**src/rtl/apb_completer_regbank_pkg.sv**
```systemverilog
// Shared encodings, default widths and the ID constant for the APB register-bank completer.
package apb_pkg;

    localparam int unsigned ADDR_SIZE_DEF = 32;
    localparam int unsigned DATA_SIZE_DEF = 32;
    localparam int unsigned PROT_SIZE_DEF = 3;
    localparam int unsigned CNT_W         = 4;

    localparam logic [31:0] ID_VALUE_DEF = 32'hA9B0_0001;

    localparam logic [1:0] IDLE_ENC  = 2'd0;
    localparam logic [1:0] WAIT_ENC  = 2'd1;
    localparam logic [1:0] READY_ENC = 2'd2;

    typedef enum logic [1:0] {
        IDLE  = IDLE_ENC,
        WAIT  = WAIT_ENC,
        READY = READY_ENC
    } apb_state_e;

endpackage

```
**src/rtl/apb_completer_regbank_if.sv**
```systemverilog
// APB bus bundle between the bridge (master) and a completer (slave).
interface apb_completer_regbank_if
    import apb_pkg::*;
#(
    parameter int unsigned ADDR_SIZE = ADDR_SIZE_DEF,
    parameter int unsigned DATA_SIZE = DATA_SIZE_DEF,
    parameter int unsigned PROT_SIZE = PROT_SIZE_DEF,
    parameter int unsigned STRB_SIZE = DATA_SIZE / 8
);
    logic                 PSELX;
    logic                 PENABLE;
    logic                 PWRITE;
    logic [ADDR_SIZE-1:0] PADDR;
    logic [DATA_SIZE-1:0] PWDATA;
    logic [PROT_SIZE-1:0] PPROT;
    logic [STRB_SIZE-1:0] PSTRB;
    logic [DATA_SIZE-1:0] PRDATA;
    logic                 PREADY;
    logic                 PSLVERR;

    modport master (
        output PSELX, PENABLE, PWRITE, PADDR, PWDATA, PPROT, PSTRB,
        input  PRDATA, PREADY, PSLVERR
    );

    modport slave (
        input  PSELX, PENABLE, PWRITE, PADDR, PWDATA, PPROT, PSTRB,
        output PRDATA, PREADY, PSLVERR
    );
endinterface

```
**src/rtl/apb_completer_regbank_regbank.sv**
```systemverilog
// Register array with byte-strobe write port and combinational read port; entry 0 reads as ID.
module apb_regbank
    import apb_pkg::*;
#(
    parameter int unsigned          NUM_REGS  = 16,
    parameter int unsigned          DATA_SIZE = DATA_SIZE_DEF,
    parameter int unsigned          STRB_SIZE = DATA_SIZE / 8,
    parameter logic [DATA_SIZE-1:0] ID_VALUE  = DATA_SIZE'(ID_VALUE_DEF)
)
(
    input  logic                        PCLK,
    input  logic                        PRESET,
    input  logic                        we,
    input  logic [$clog2(NUM_REGS)-1:0] widx,
    input  logic [STRB_SIZE-1:0]        wstrb,
    input  logic [DATA_SIZE-1:0]        wdata,
    input  logic [$clog2(NUM_REGS)-1:0] ridx,
    output logic [DATA_SIZE-1:0]        rdata_c
);
    logic [DATA_SIZE-1:0] regs [NUM_REGS];

    // Strobe-masked write; index 0 is read-only and never written.
    always_ff @(posedge PCLK or posedge PRESET) begin
        if (PRESET) begin
            for (int i = 0; i < NUM_REGS; i++) regs[i] <= '0;
        end else if (we && (widx != '0)) begin
            for (int b = 0; b < STRB_SIZE; b++) begin
                if (wstrb[b]) regs[widx][b*8 +: 8] <= wdata[b*8 +: 8];
            end
        end
    end

    // Read port with the ID constant overlaid on index 0.
    always_comb begin
        rdata_c = regs[ridx];
        if (ridx == '0) rdata_c = ID_VALUE;
    end
endmodule

```
**src/rtl/apb_completer_regbank.sv**
```systemverilog
// APB completer: FSM with programmable wait states, decode/error checks and a register bank.
module apb_completer_regbank
    import apb_pkg::*;
#(
    parameter int unsigned          ADDR_SIZE   = ADDR_SIZE_DEF,
    parameter int unsigned          DATA_SIZE   = DATA_SIZE_DEF,
    parameter int unsigned          PROT_SIZE   = PROT_SIZE_DEF,
    parameter int unsigned          STRB_SIZE   = DATA_SIZE / 8,
    parameter int unsigned          NUM_REGS    = 16,
    parameter logic [ADDR_SIZE-1:0] BASE_ADDR   = '0,
    parameter int unsigned          WAIT_CYCLES = 2,
    parameter logic [DATA_SIZE-1:0] ID_VALUE    = DATA_SIZE'(ID_VALUE_DEF)
)
(
    input  logic                    PCLK,
    input  logic                    PRESET,
    apb_completer_regbank_if.slave  bus
);
    localparam int unsigned LANE_BITS = $clog2(STRB_SIZE);
    localparam int unsigned IDX_W     = $clog2(NUM_REGS);
    localparam bit          NO_WAIT   = (WAIT_CYCLES == 0);
    localparam logic [CNT_W-1:0] CNT_LOAD = NO_WAIT ? '0 : CNT_W'(WAIT_CYCLES - 1);

    apb_state_e           state, state_nxt;
    logic [CNT_W-1:0]     cnt, cnt_nxt;

    logic                 write_q, err_q;
    logic [IDX_W-1:0]     idx_q;
    logic [STRB_SIZE-1:0] strb_q;
    logic [DATA_SIZE-1:0] wdata_q;
    logic                 pready_q, pslverr_q;
    logic [DATA_SIZE-1:0] prdata_q;

    logic [ADDR_SIZE-1:0] off_c;
    logic                 in_range_c, misalign_c, err_c, setup_c, enter_ready_c;
    logic                 err_sel_c, write_sel_c, commit_c;
    logic [IDX_W-1:0]     idx_c, rd_idx_c;
    logic [DATA_SIZE-1:0] rd_data_c;

    // Address decode and error classification of the live setup phase.
    always_comb begin
        off_c      = bus.PADDR - BASE_ADDR;
        in_range_c = (bus.PADDR >= BASE_ADDR) && (off_c < ADDR_SIZE'(NUM_REGS * STRB_SIZE));
        misalign_c = (bus.PADDR & ADDR_SIZE'(STRB_SIZE - 1)) != '0;
        idx_c      = IDX_W'(off_c >> LANE_BITS);
        err_c      = !in_range_c || misalign_c
                   || (bus.PWRITE && (idx_c == '0))
                   || (!bus.PPROT[0] && (idx_c >= IDX_W'(NUM_REGS / 2)));
    end

    // FSM and wait-counter state register.
    always_ff @(posedge PCLK or posedge PRESET) begin
        if (PRESET) begin
            state <= IDLE;
            cnt   <= '0;
        end else begin
            state <= state_nxt;
            cnt   <= cnt_nxt;
        end
    end

    // Next-state logic; dropping PSELX mid-access aborts back to IDLE.
    always_comb begin
        state_nxt = state;
        cnt_nxt   = cnt;
        setup_c   = 1'b0;
        unique case (state)
            IDLE: begin
                setup_c = bus.PSELX && !bus.PENABLE;
                if (setup_c) begin
                    state_nxt = NO_WAIT ? READY : WAIT;
                    cnt_nxt   = CNT_LOAD;
                end
            end
            WAIT: begin
                if (!bus.PSELX)       state_nxt = IDLE;
                else if (cnt == '0)   state_nxt = READY;
                else                  cnt_nxt   = cnt - CNT_W'(1);
            end
            READY:   state_nxt = IDLE;
            default: state_nxt = IDLE;
        endcase
    end

    // Zero-wait transfers enter READY straight from IDLE, so use live decode there.
    always_comb begin
        enter_ready_c = (state_nxt == READY);
        err_sel_c     = (state == IDLE) ? err_c        : err_q;
        write_sel_c   = (state == IDLE) ? bus.PWRITE   : write_q;
        rd_idx_c      = (state == IDLE) ? idx_c        : idx_q;
        commit_c      = (state == READY) && bus.PSELX && write_q && !err_q;
    end

    // Setup-phase capture and registered bus outputs.
    always_ff @(posedge PCLK or posedge PRESET) begin
        if (PRESET) begin
            write_q   <= 1'b0;
            err_q     <= 1'b0;
            idx_q     <= '0;
            strb_q    <= '0;
            wdata_q   <= '0;
            pready_q  <= 1'b0;
            pslverr_q <= 1'b0;
            prdata_q  <= '0;
        end else begin
            if (setup_c) begin
                write_q <= bus.PWRITE;
                err_q   <= err_c;
                idx_q   <= idx_c;
                strb_q  <= bus.PSTRB;
                wdata_q <= bus.PWDATA;
            end
            pready_q  <= enter_ready_c;
            pslverr_q <= enter_ready_c && err_sel_c;
            if (enter_ready_c) prdata_q <= (err_sel_c || write_sel_c) ? '0 : rd_data_c;
        end
    end

    assign bus.PREADY  = pready_q;
    assign bus.PSLVERR = pslverr_q;
    assign bus.PRDATA  = prdata_q;

    apb_regbank #(
        .NUM_REGS  (NUM_REGS),
        .DATA_SIZE (DATA_SIZE),
        .STRB_SIZE (STRB_SIZE),
        .ID_VALUE  (ID_VALUE)
    ) u_regbank (
        .PCLK    (PCLK),
        .PRESET  (PRESET),
        .we      (commit_c),
        .widx    (idx_q),
        .wstrb   (strb_q),
        .wdata   (wdata_q),
        .ridx    (rd_idx_c),
        .rdata_c (rd_data_c)
    );
endmodule
```
**src/flat_wrapper.sv**
```systemverilog
// flat-port wrapper written by rule: the top's interface ports become plain ports
module apb_completer_regbank_flat import apb_pkg::*;
#(
    parameter int unsigned          ADDR_SIZE   = ADDR_SIZE_DEF,
    parameter int unsigned          DATA_SIZE   = DATA_SIZE_DEF,
    parameter int unsigned          PROT_SIZE   = PROT_SIZE_DEF,
    parameter int unsigned          STRB_SIZE   = DATA_SIZE / 8,
    parameter int unsigned          NUM_REGS    = 16,
    parameter logic [ADDR_SIZE-1:0] BASE_ADDR   = '0,
    parameter int unsigned          WAIT_CYCLES = 2,
    parameter logic [DATA_SIZE-1:0] ID_VALUE    = DATA_SIZE'(ID_VALUE_DEF)
)
  (PCLK, PRESET, bus_PSELX, bus_PENABLE, bus_PWRITE, bus_PADDR, bus_PWDATA, bus_PPROT, bus_PSTRB, bus_PRDATA, bus_PREADY, bus_PSLVERR);
  apb_completer_regbank_if #(.ADDR_SIZE(ADDR_SIZE), .DATA_SIZE(DATA_SIZE), .PROT_SIZE(PROT_SIZE), .STRB_SIZE(STRB_SIZE)) bus_i ();
  input  logic PCLK;
  input  logic PRESET;
  input wire logic [$bits(bus_i.PSELX)-1:0] bus_PSELX;
  input wire logic [$bits(bus_i.PENABLE)-1:0] bus_PENABLE;
  input wire logic [$bits(bus_i.PWRITE)-1:0] bus_PWRITE;
  input wire logic [$bits(bus_i.PADDR)-1:0] bus_PADDR;
  input wire logic [$bits(bus_i.PWDATA)-1:0] bus_PWDATA;
  input wire logic [$bits(bus_i.PPROT)-1:0] bus_PPROT;
  input wire logic [$bits(bus_i.PSTRB)-1:0] bus_PSTRB;
  output wire logic [$bits(bus_i.PRDATA)-1:0] bus_PRDATA;
  output wire logic [$bits(bus_i.PREADY)-1:0] bus_PREADY;
  output wire logic [$bits(bus_i.PSLVERR)-1:0] bus_PSLVERR;
  assign bus_i.PSELX = bus_PSELX;
  assign bus_i.PENABLE = bus_PENABLE;
  assign bus_i.PWRITE = bus_PWRITE;
  assign bus_i.PADDR = bus_PADDR;
  assign bus_i.PWDATA = bus_PWDATA;
  assign bus_i.PPROT = bus_PPROT;
  assign bus_i.PSTRB = bus_PSTRB;
  assign bus_PRDATA = bus_i.PRDATA;
  assign bus_PREADY = bus_i.PREADY;
  assign bus_PSLVERR = bus_i.PSLVERR;
  apb_completer_regbank #(.ADDR_SIZE(ADDR_SIZE), .DATA_SIZE(DATA_SIZE), .PROT_SIZE(PROT_SIZE), .STRB_SIZE(STRB_SIZE), .NUM_REGS(NUM_REGS), .BASE_ADDR(BASE_ADDR), .WAIT_CYCLES(WAIT_CYCLES), .ID_VALUE(ID_VALUE)) u_core (.PCLK(PCLK), .PRESET(PRESET), .bus(bus_i));
endmodule
```
**config.mk**
```make
export PLATFORM = ihp-sg13g2
export DESIGN_NAME = apb_completer_regbank_flat
export DESIGN_NICKNAME = d
export VERILOG_FILES = /design/src/rtl/apb_completer_regbank_pkg.sv /design/src/rtl/apb_completer_regbank_if.sv /design/src/rtl/apb_completer_regbank_regbank.sv /design/src/rtl/apb_completer_regbank.sv /design/src/flat_wrapper.sv
export SDC_FILE = /design/constraint.sdc
export NUM_CORES = 1
export LEC_CHECK = 0
export BUFFER_PORTS_ARGS = -buffer_cell sg13g2_buf_2
export CAP_MARGIN = 40
export CORE_MARGIN = 22
export CORE_UTILIZATION = 55
export CTS_CLUSTER_DIAMETER = 150
export CTS_CLUSTER_SIZE = 8
export DETAILED_ROUTE_END_ITERATION = 16
export PLACE_DENSITY = 0.76
export SYNTH_ARGS = -nofsm -noshare
export SYNTH_HDL_FRONTEND = slang
export SYNTH_HIERARCHICAL = 1
export SYNTH_SLANG_ARGS = --single-unit
```
**constraint.sdc**
```tcl
create_clock -name PCLK -period 10.7 [get_ports PCLK]
set_input_delay 1.07 -clock PCLK [delete_from_list [all_inputs] [get_ports PCLK]]
set_output_delay 1.07 -clock PCLK [all_outputs]
set_load 0.02 [all_outputs]
```
==> flow_summary.yaml <==
outcome:
  status: "finished with violations"
  violations: "max-fanout violations"
sta:
  setup_ws_ns: 7.34
  fin_crit_ns: 3.36
  hold_viol: 0
  fmax_mhz: 297
  setup_viol: 0
  rsz0062_at_grt: "no"
  period_share_pct: 31.4
  fin_worst_skew_ns: 0.00757
  slew_violations: 0
  worst_pin_slew_ns: 0.755
  tns_ns: 0
  relSlewSlack_pct: 69.9
  drv_fanout: 1
worst_setup_path:
  timing.rr.start: "u_core/state[0]"
  r2r_cells: 13
  r2r_end: "u_core/bus.PRDATA[25]"
  critPathKind: "in2reg"
  cp_max_fo: 8
  required_ns: 10.90
  cp-start-kind: "primary input"
  rrSetupSlack_ns: 7.74
  cp-end-kind: "flop"
  arrival_ns: 3.56
floorplan:
  taps: 0
  rows: 78
  start_util_pct: 55.7
  dieHeight_microns: 343
  dieArea_sq_um: 117000
  io_pins: 110
  fp.dieW_microns: 343
  core_sq_um: 88000
route:
  vias: 15659
  ant_nets: 0
  drt-metal2-wl_microns: 45100
  vias_per_cell: 7.32
  wl_metal3_microns: 39400
  wl_per_cell_microns: 40.5
  drt_iter0_drc: 711
  route.metal4.wl_microns: 1820
  first_pass_iters: 5
  routed_wl_microns: 86600
  drc: 0
yosys:
  ys_warn_count: 5
  yosysTopAreaCell: "dfrbpq_1"
  synthCells: 1903
  synth_top_area_share_pct: 56.0
  synth_nets: 1979
  syn_avg_cell_area_sq_um: 25.8
  synth_seq_cells: 561
  synthTopCellsByArea: "dfrbpq_1, mux2_1, mux4_1"
  synth_seq_area_share_pct: 56.0
  synth_area_sq_um: 49100
  ys_types: 35
placed_design:
  placed_cells: 2040
  dp_slack_ns: 7.06
  portBuffers: 107
  dp_hpwl_microns: 62000
  dpl-instance-area_sq_um: 48100
  place_congestion: 0.529
power:
  vdd_drop_max_mv: 1.18
  power_uw: 5880
  power_density_nw_per_um2: 112
  p_leak_uw: 2.63
worst_hold_path:
  min_to: "u_core/bus.PRDATA[9]"
  hold_path_depth: 2
  hp-class: "reg2reg"
  min-delay-start: "u_core/bus.PRDATA[9]"
grt:
  grt_antenna_before_repair: 0
  grt_pass1_wl_microns: 131000
  grt_pass1_vias: 17075
  grt_max_degree: 17
  grt.total_usage_pct: 9.54
  gr-total-overflow: 0
layout:
  design_area_sq_um: 52500
  mostFrequentLayoutCell: "mux2_1"
  antenna_cells: 0
  layout_common_cells: "mux2_1, dfrbpq_1, buf_1, buf_2, buf_16"
  fin_nets: 2206
  stdcell_count: 2139
  synthToLayoutAreaGrowth_pct: 7.08
  fillers: 4006
  drive_gt1_share_pct: 12.2
clock_tree:
  cts_repair_resize_count: 0
  cts.path.max_buffers: 3
  cts_root_buf: "buf_16"
  cts.sinks: 561
  cts.htree.levels: 4
  ctsHoldBuffers: 0
  clk_pin_slew_ns: 0.02
  cts_tree: "done"
  post-cts-setup-buffers: 0
  numCtsBuffers: 88
  clk_latency_ns: 0.32
flow_run:
  maxCapViolCount: 0
==> synthesized netlist by cell type, drive strengths merged <==
| cell type | number |
|---|---|
| nand3 | 18 |
| or2 | 10 |
| o21ai | 83 |
| nand3b | 2 |
| nor4 | 11 |
| and4 | 1 |
| dfrbpq | 561 |
| nand2 | 53 |
| nor2b | 16 |
| and2 | 3 |
| nor3 | 4 |
| a21oi | 11 |
| dlygate4sd2 | 32 |
| or4 | 1 |
| buf | 188 |
| a22oi | 5 |
| mux2 | 576 |
| and3 | 7 |
| or3 | 2 |
| nand2b | 74 |
| mux4 | 77 |
| a221oi | 51 |
| nand4 | 3 |
| inv | 46 |
| nor2 | 68 |
==> state kept, by name (all words and copies together) (netlist names), 4 cells and up <==
name,cells
u_core/u_regbank/regs,480
u_core/bus.PRDATA,32
u_core/wdata_q,32
u_core/strb_q,4
u_core/idx_q,4
u_core/cnt,4
==> routing by layer <==
layer	vias up	GRT usage, %	share of wire (%)
Metal2	7615	23.1	52
Metal4	13	0.0760	2.1
Metal3	277	15.6	45
Metal5	-	0.122	0.40
Metal1	7754	-	-
==> area by class of cell <==
class                           instances  area [sq um]  share of cell area (%)
Multi-Input combinational cell       1076         17600                    33.4
Clock buffer                           98          4450                    8.46
Clock inverter                          1          5.44                  0.0104
Inverter                               46           250                   0.477
Timing Repair Buffer                  357          2790                    5.30
Sequential cell                       561         27500                    52.3
==> report_power, final <==
| group | total (uW) | internal, uW | switching (uW) |
|---|---|---|---|
| Combinational | 887 | 393 | 494 |
| Sequential | 3030 | 2980 | 48.4 |
| Clock | 1960 | 1330 | 632 |
==> per-stage QoR <==
stage | util, % | hold slack, ns
global route | 59.7 | 0.316
global placement | 54.6 | 0.290
floorplan | - | 0.285
detailed placement | 54.6 | 0.292
CTS | 59.7 | 0.300
finish | 59.7 | 0.294
==> critical path: stages <==
cell and delay [ns]:
buf_2 0.08, mux2_1 0.23, buf_1 0.24, buf_1 0.32
buf_1 0.35, buf_1 0.28, buf_1 0.26, mux2_1 0.21
a221oi_1 0.12, a221oi_1 0.10, mux2_1 0.19, nand2_1 0.05
o21ai_1 0.04
==> worst max-delay path by stage <==
stage | slack, ns | cells past startpoint | start | endpoint
6_report | 7.34 | 13 | bus_PADDR[2] | u_core/bus.PRDATA[25]
5_1_grt | 7.26 | 12 | bus_PADDR[2] | u_core/bus.PRDATA[29]
3_3_place_gp | 7.05 | 13 | bus_PADDR[2] | u_core/bus.PRDATA[25]
2_1_floorplan | 1.36 | 1 | PRESET | u_core/u_regbank/regs[0]
4_1_cts | 7.41 | 13 | bus_PADDR[2] | u_core/bus.PRDATA[25]
3_5_place_dp | 7.06 | 13 | bus_PADDR[2] | u_core/bus.PRDATA[25]
==> cells by family after synthesis <==
logic type             synth area share, %
muxes                                 27.3
DFF                                   56.0
and+or+nand+nor                       5.17
buffers and inverters                 8.18
AOI/OAI and AO/OA                     3.36
Note: power is estimated with default switching activity, not from simulation.
